File: config.mk
export PLATFORM = asap7
export DESIGN_NAME = decode_2to4
export DESIGN_NICKNAME = d
export VERILOG_FILES = /design/src/rtl/decode_pkg.sv /design/src/rtl/decode_2to4_core.sv /design/src/rtl/decode_2to4.sv
export SDC_FILE = /design/constraint.sdc
export NUM_CORES = 1
export LEC_CHECK = 0
export BUFFER_PORTS_ARGS = -buffer_cell BUFx3_ASAP7_75t_R
export CORE_AREA = 2.5 2.5 6.6 6.8
export CORNER = TC
export CTS_CLUSTER_SIZE = 12
export DETAILED_ROUTE_END_ITERATION = 10
export DIE_AREA = 0 0 9.1 9.3
export SYNTH_ARGS = -nofsm -noshare
export SYNTH_HDL_FRONTEND = slang
export SYNTH_HIERARCHICAL = 1
export SYNTH_MINIMUM_KEEP_SIZE = 0
export SYNTH_SLANG_ARGS = --single-unit
export TNS_END_PERCENT = 5
File: constraint.sdc
# times in ps, capacitances in fF
create_clock -name clk -period 90 [get_ports clk]
set_clock_uncertainty 10 [all_clocks]
set_input_delay 27 -clock clk [delete_from_list [all_inputs] [get_ports clk]]
set_output_delay 27 -clock clk [all_outputs]
set_load 2 [all_outputs]
File: src/rtl/decode_pkg.sv
// Shared widths and types for the 2-to-4 line decoder.
// Both the combinational core and the registered top import this package.
package decode_pkg;

  localparam int DEC_IN_W  = 2;
  localparam int DEC_OUT_W = 4;

  typedef logic [DEC_OUT_W-1:0] onehot4_t;

endpackage : decode_pkg

File: src/rtl/decode_2to4_core.sv
// Combinational 2-to-4 decode: one-hot select code, all zero when disabled.
module decode_2to4_core
  import decode_pkg::*;
(
  input  logic [DEC_IN_W-1:0] a,
  input  logic                en,
  output onehot4_t            dec
);

  always_comb begin
    dec = '0;
    if (en) begin
      case (a)
        2'b00:   dec = 4'b0001;
        2'b01:   dec = 4'b0010;
        2'b10:   dec = 4'b0100;
        2'b11:   dec = 4'b1000;
        default: dec = 4'b0000;
      endcase
    end
  end

endmodule : decode_2to4_core

File: src/rtl/decode_2to4.sv
// Registered 2-to-4 line decoder with active-high enable.
// OUT_REG selects a one-cycle async-reset output register or a plain wire.
module decode_2to4
  import decode_pkg::*;
#(
  parameter int OUT_REG = 1
) (
  input  logic                 clk,
  input  logic                 reset,
  input  logic [DEC_IN_W-1:0]  a,
  input  logic                 en,
  output logic [DEC_OUT_W-1:0] out
);

  onehot4_t dec;

  decode_2to4_core u_core (
    .a   (a),
    .en  (en),
    .dec (dec)
  );

  generate
    if (OUT_REG != 0) begin : g_out_reg
      onehot4_t out_d;
      onehot4_t out_q;

      always_comb begin
        out_d = dec;
      end

      // Reset clears the output immediately so no stale select stays asserted.
      always_ff @(posedge clk or posedge reset) begin
        if (reset) begin
          out_q <= '0;
        end else begin
          out_q <= out_d;
        end
      end

      assign out = out_q;
    end else begin : g_out_comb
      logic unused_clk_reset;
      assign unused_clk_reset = clk ^ reset;
      assign out = dec;
    end
  endgenerate

endmodule : decode_2to4

==> out/qor.txt, run 1 <==
status: finished with violations
failing checks: negative setup slack
share of the synthesized area in the top cell type: 62.3%
clk sinks: 4
number of CTS-inserted buffers: 3
Layout Cells excl Fill: 62
Die Width: 9.10 µm
via count: 157
# rows: 15
CP Data Required Time: 53 ps
Initial Util: 14.8%
Final GP Congestion: 0.437
CP Capture Type: output port
Fill cells: 88
FF+latch count, synth: 4
Clock Power Share: 47.6%
fraction of layout cells with a size suffix above 1: 71.9%
NumNets Final: 39
total chip power: 111 µW
final non-filler cell area: 4.74 µm²
Post-DP Area: 4.14 µm²
number of port buffers: 8
Sw Ratio: 27.0%
Comb power frac: 19.1%
Worst EP arrival: 124 ps
slowest stage cell, crit path: DFFASRHQNx1
Power Internal: 81.0 µW
switching power total: 30.0 µW
Slew HR: 90.3%
Slew Limit Fails: 0
Power per Cell Area: 23400 nW/µm²
most frequent cells in the layout: 5 x INVx3, 5 x BUFx2
hold depth: 2
crit path max fanout: 1
Final Hold Vio Count: 0
unrepaired setup endpoints after global routing: yes
Max Buffers Root-to-Sink: 2
worst hold slack: 1.11 ps
DP Cell Count: 57
Mean Syn Cell Area: 0.152 µm²
Starting DRT DRC Count: 16
Mapped Cells: 16
final worst-path setup slack: -70.9 ps
post-synth top area cell: DFFASRHQNx1
CP Cell Sequence: INVx3 > BUFx6f
hpwl dp: 42.5 µm
critical path's largest stage delay: 62 ps
drt first pass iters: 2
Flop pwr share: 33.4%
ANT nets after route: 0
sequential-to-total area share from yosys stat: 62.3%
Setup violations, final: 4
vias per cell: 2.53
H-tree depth reported by CTS: 1
Post-Syn Area: 2.44 µm²
gr ovfl total: 0
actual slew at the worst max-slew pin: 31.2 ps
Clk pin slew, worst setup/hold paths: 9 ps
Die ar.: 84.6 µm²
CTS tree: built
largest net degree at the start of global routing: 5
crit share post-route: 179%
ANT cells: 0
Largest register FFs: 4
Post-Route WL: 50 µm
Multi-input gate area: 0.394 µm²
die height: 9.30 µm
Root Buffer: BUFx2
max cap viols: 0
drc violations: 0
YS warnings: 33
Post-CTS Setup Inserts: 0
Crit Path Category: reg2out
leakage: 3.64 nW
IO Count: 9
Area growth, synth to finish: 94.6%
register area: 1.52 µm²
peak supply drop: 4110 µV
number of global-route vias before repair: 182
Hold Crit Class: in2reg
Fmax: 6220 MHz
Worst Setup Start Kind: flop
GRT Util Overall: 0.940%
WL/cell: 0.806 µm
largest cells by area after synthesis: DFFASRHQNx1 62%, INVx3 15%, AND3x2 13%
pre-CTS setup slack: -34.9 ps
CORE AREA: 16.4 µm²
Final Critical Period: 161 ps
Yosys cell types: 6
global-route wire length before repair: 85 µm
[worst max-delay path, delay by kind of cell (launching register included)]
| family | cells | cell delay (ps) |
|---|---|---|
| DFF | 1 | 62 |
| buffers and inverters | 2 | 28 |
[cell families after synthesis]
logic type	after synthesis	share of synthesized area [%]
simple gates	4	16.2
other cells	1	1.80
buf+inv	7	19.8
flops	4	62.3
[power groups by stage]
stage	logic, mW	clock network (mW)	registers [mW]
after floorplan	0.00792	0	0.0375
final	0.0212	0.0528	0.0370
after global placement	0.0173	0	0.0375
after global routing	0.0226	0.0569	0.0371
after CTS	0.0213	0.0539	0.0370
after detailed placement	0.0174	0	0.0376
[final timing paths]
| check | from | to | slack (ps) |
|---|---|---|---|
| worst max-delay path | out[3]$_DFF_PP0_ | out[3] | -71 |
| max in group asynchronous | reset | out[2]$_DFF_PP0_ | 38 |
| worst min-delay path | a[1] | out[3]$_DFF_PP0_ | 1 |
| min in group asynchronous | reset | out[1]$_DFF_PP0_ | 16 |
[metal layers]
metal | vias to the layer above | track usage, % | wire [µm]
M2 | 69 | 1.45 | 17
M5 | 0 | 1.43 | 4
M3 | 11 | 1.14 | 14
M6 | 0 | 0 | 0
M4 | 5 | 0.844 | 14
M1 | 72 | - | -
M7 | - | 0 | 0
[area by class of cell]
type,count,share of cell area (%)
Tap cell,30,18.5
Inverter,7,10.2
Multi-Input combinational cell,4,8.31
Tie cell,4,3.69
Sequential cell,4,32.0
Timing Repair Buffer,10,22.8
Clock buffer,3,4.62
[synthesized netlist by cell type]
cell	n
AND3x2	3
INVx3	5
AND3x1	1
INVx2	2
DFFASRHQNx1	4
TIEHIx1	1
[stage by stage]
step	setup TNS, ps	util (%)
2_1_floorplan	-72.8	-
3_3_place_gp	-201	25.2
3_5_place_dp	-202	25.2
4_1_cts	-284	28.9
5_1_grt	-297	28.9
6_report	-281	28.9
[repair_timing]
| action | CTS | global route |
|---|---|---|
| hold endpoints to repair | 4 | 0 |
| setup endpoints to repair | 4 | 4 |
| resized for setup | 4 | 0 |
| hold buffers | 2 | 0 |
No activity file was read; power rests on OpenSTA's default activity.
==> inputs of run 2 (changes only) <==
Settings changed: SKIP_CTS_REPAIR_TIMING from default to 1.
==> run 2 against run 1 <==
Against the previous run: the flow still finishes with violations (negative setup slack); sequential share of layout area is 0.40 points higher; worst setup slack improved by 0.21 ps; hold slack did not move; global-route usage is 0.091 points lower; non-clock buffer count stayed put; flip-flop and latch count stayed put; clock power about the same; first-iteration DRC count shrank 19%; die area unchanged; wire length unchanged; cell area shrank 1.2%; combinational power is 3% lower.
==> out/qor.txt, run 2 (synthesized netlist as in run 1, its figures left out) <==
Post-Route WL: 50 µm
actual slew at the worst max-slew pin: 31.0 ps
max cap viols: 0
number of port buffers: 8
Worst EP arrival: 124 ps
Layout Cells excl Fill: 62
Initial Util: 14.8%
peak supply drop: 4030 µV
Crit Path Category: reg2out
Largest register FFs: 4
CP Capture Type: output port
critical path's largest stage delay: 62 ps
CTS tree: built
die height: 9.30 µm
Slew Limit Fails: 0
NumNets Final: 39
drt first pass iters: 2
leakage: 3.49 nW
Starting DRT DRC Count: 13
IO Count: 9
drc violations: 0
crit path max fanout: 1
DP Cell Count: 57
Final Critical Period: 161 ps
WL/cell: 0.806 µm
Final Hold Vio Count: 0
most frequent cells in the layout: 5 x INVx3, 5 x BUFx2, 5 x BUFx3, 4 x DFFASRHQNx1, 4 x TIEHIx1
vias per cell: 2.53
GRT Util Overall: 0.848%
Fill cells: 86
Setup violations, final: 4
largest net degree at the start of global routing: 5
H-tree depth reported by CTS: 1
slowest stage cell, crit path: DFFASRHQNx1
via count: 157
Power per Cell Area: 23600 nW/µm²
Area growth, synth to finish: 92.2%
CP Cell Sequence: INVx3 > BUFx6f
CP Data Required Time: 53 ps
crit share post-route: 179%
total chip power: 110 µW
hold depth: 2
number of global-route vias before repair: 155
Final GP Congestion: 0.437
# rows: 15
ANT nets after route: 0
Hold Crit Class: in2reg
fraction of layout cells with a size suffix above 1: 71.9%
status: finished with violations
Die ar.: 84.6 µm²
gr ovfl total: 0
Worst Setup Start Kind: flop
CORE AREA: 16.4 µm²
final worst-path setup slack: -70.7 ps
Clk pin slew, worst setup/hold paths: 9 ps
unrepaired setup endpoints after global routing: yes
Die Width: 9.10 µm
global-route wire length before repair: 75 µm
Max Buffers Root-to-Sink: 2
Fmax: 6220 MHz
clk sinks: 4
failing checks: negative setup slack
number of CTS-inserted buffers: 3
Slew HR: 90.3%
ANT cells: 0
hpwl dp: 42.5 µm
Root Buffer: BUFx2
run 2: cell count changes in the layout (fill, tap and decap cells not counted):
| cell | delta |
|---|---|
| BUFx6f | -1 |
| BUFx3 | +1 |
run 2: worst max-delay path: cells and delay by family, from the launching register on:
family	cells	cell delay, ps
DFF	1	62
buffers and inverters	2	28
run 2: stage by stage:
| stage | setup slack (ps) | TNS, ps | util (%) | hold WS, ps | cell area [µm²] |
|---|---|---|---|---|---|
| finish | -70.7 | -282 | 28.5 | 1.11 | 4.68 |
| global placement | -34.5 | -201 | 25.2 | 17.7 | 4.14 |
| floorplan | -18.2 | -72.8 | - | -0.237 | 2.57 |
| detailed placement | -34.9 | -202 | 25.2 | 17.7 | 4.14 |
| CTS | -72.4 | -288 | 26.6 | -19.4 | 4.36 |
| global route | -75.4 | -298 | 28.5 | 0.0751 | 4.68 |
run 2: layout make-up:
cell class              count  area, µm²  share of cell area [%]
tie cells                   4      0.175                    3.74
clock buffers               3      0.219                    4.67
repair buffers             10       1.02                    21.8
well taps                  30      0.875                    18.7
inverters                   7      0.481                    10.3
flip-flops and latches      4       1.52                    32.4
multi-input cells           4      0.394                    8.41
run 2: power by group:
part / leakage [nW] / internal, mW / total [mW] / switching [mW]
registers: 0.605 / 0.0356 / 0.0370 / 0.00146
clock network: 0.205 / 0.0334 / 0.0528 / 0.0193
logic: 2.68 / 0.0115 / 0.0205 / 0.00905
run 2: final timing paths:
path,start,endpoint,slack [ps]
max,out[3]$_DFF_PP0_,out[3],-71
min in group asynchronous,reset,out[1]$_DFF_PP0_,16
min,a[1],out[3]$_DFF_PP0_,1
max in group asynchronous,reset,out[2]$_DFF_PP0_,38
run 2: layer usage:
metal	track usage, %	wire length, µm	up-vias
M1	-	-	72
M2	1.32	16	69
M3	0.787	14	11
M4	0.943	14	5
M5	1.43	4	0
M6	0	0	0
M7	0	0	-
==> inputs of run 3 (changes only) <==
Settings changed: SKIP_CTS_REPAIR_TIMING 1 to default.
Clock period 90 ps to 180 ps, I/O delays scaled along.
==> run 3 against run 2 <==
Against the previous run: flip-flop and latch count unchanged; critical path depth unchanged; global-route usage increased by 0.058 points; power decreased by 50%; the run still ends with negative setup slack unresolved; via count increased by 7.0%; cell count decreased by 3.2%; combinational power decreased by 52%; sequential power decreased by 50%; clock power decreased by 50%; die area unchanged; non-clock buffer count decreased by 2.
==> out/qor.txt, run 3 (synthesized netlist as in run 1, its figures left out) <==
status: finished with violations
failing checks: negative setup slack
crit path max fanout: 1
Final Hold Vio Count: 0
number of global-route vias before repair: 191
H-tree depth reported by CTS: 1
total chip power: 54.8 µW
routed wl M3: 13 µm
Fmax: 5310 MHz
leakage: 3.51 nW
global-route wire length before repair: 83 µm
Hold Crit Class: in2async
unrepaired setup endpoints after global routing: yes
largest net degree at the start of global routing: 5
via count: 168
number of CTS-inserted buffers: 3
Starting DRT DRC Count: 0
Final Critical Period: 188 ps
CP Cell Sequence: INVx3 > BUFx6f
most common cell after layout, fill and taps aside: INVx3
drt first pass iters: 1
Post-CTS Setup Inserts: 0
CORE AREA: 16.4 µm²
hpwl dp: 43 µm
WL/cell: 0.800 µm
Worst EP arrival: 124 ps
final worst-path setup slack: -8.42 ps
slowest stage cell, crit path: DFFASRHQNx1
CP endpoint: out[2]
CP Launch Point: out[2]$_DFF_PP0_
critical path's largest stage delay: 62 ps
ANT cells: 0
Crit Path Category: reg2out
number of port buffers: 8
vias per cell: 2.80
# rows: 15
drc violations: 0
Setup violations, final: 4
actual slew at the worst max-slew pin: 31.8 ps
IO Count: 9
NumNets Final: 37
Die ar.: 84.6 µm²
Root Buffer: BUFx2
fraction of layout cells with a size suffix above 1: 70.0%
CTS tree: built
final non-filler cell area: 4.59 µm²
most frequent cells in the layout: 5 x INVx3, 4 x BUFx3, 4 x DFFASRHQNx1, 4 x TIEHIx1, 4 x BUFx6f
gr ovfl total: 0
die height: 9.30 µm
CP Data Required Time: 116 ps
Fill cells: 84
M4 Routed Length: 12 µm
Initial Util: 14.8%
Max Buffers Root-to-Sink: 2
pre-CTS setup slack: 27.4 ps
max cap viols: 0
setup TNS: -30.3 ps
Slew HR: 90.1%
Crit path depth: 2
Clk pin slew, worst setup/hold paths: 9 ps
CP top delay family: flip-flops
Die Width: 9.10 µm
crit share post-route: 105%
Slew Limit Fails: 0
WL M2: 18 µm
CP Capture Type: output port
Power per Cell Area: 11900 nW/µm²
ANT nets after route: 0
Post-Route WL: 48 µm
final core occ: 28.0%
Area growth, synth to finish: 88.6%
Largest register FFs: 4
GRT Util Overall: 0.907%
peak supply drop: 1840 µV
Buf/Inv on CP: 2
clk sinks: 4
Worst Setup Start Kind: flop
Final GP Congestion: 0.440
Post-DP Area: 4.14 µm²
-- run 3: final cells by class --
class	instances	area [µm²]	area share, %
tie cells	4	0.175	3.81
clock buffers	3	0.219	4.76
repair buffers	8	0.933	20.3
flip-flops and latches	4	1.52	33.0
well taps	30	0.875	19.0
inverters	7	0.481	10.5
multi-input cells	4	0.394	8.57
-- run 3: worst min-delay path by stage --
| stage | slack [ps] | from | cells after the start | end |
|---|---|---|---|---|
| after floorplan | 27 | reset | 1 | out[0]$_DFF_PP0_ |
| after global placement | 45 | reset | 2 | out[3]$_DFF_PP0_ |
| after detailed placement | 45 | reset | 2 | out[3]$_DFF_PP0_ |
| after CTS | 8 | reset | 2 | out[1]$_DFF_PP0_ |
| after global routing | 7 | reset | 2 | out[1]$_DFF_PP0_ |
| final | 8 | reset | 2 | out[3]$_DFF_PP0_ |
-- run 3: per-layer routing --
| layer | vias to the layer above | part of all wire [%] | GRT usage, % |
|---|---|---|---|
| M1 | 68 | - | - |
| M2 | 82 | 38 | 1.53 |
| M3 | 13 | 27 | 1.00 |
| M4 | 5 | 25 | 0.744 |
| M5 | 0 | 8.3 | 1.43 |
| M6 | 0 | 0 | 0 |
| M7 | - | 0 | 0 |
-- run 3: timing repair --
action,4_1_cts,5_1_grt
gates resized for setup,4,0
hold buffers,0,0
endpoints found under the setup margin,4,4
-- run 3: power breakdown --
part	internal, mW	leakage [nW]	switching (mW)
combinational	0.00544	2.70	0.00437
clock	0.0167	0.205	0.00972
sequential	0.0178	0.605	0.000745
-- run 3: stage by stage --
step | hold WS (ps) | std cells
2_1_floorplan | 26.8 | 19
3_3_place_gp | 44.7 | 57
3_5_place_dp | 44.6 | 57
4_1_cts | 7.55 | 60
5_1_grt | 7.23 | 60
6_report | 7.87 | 60
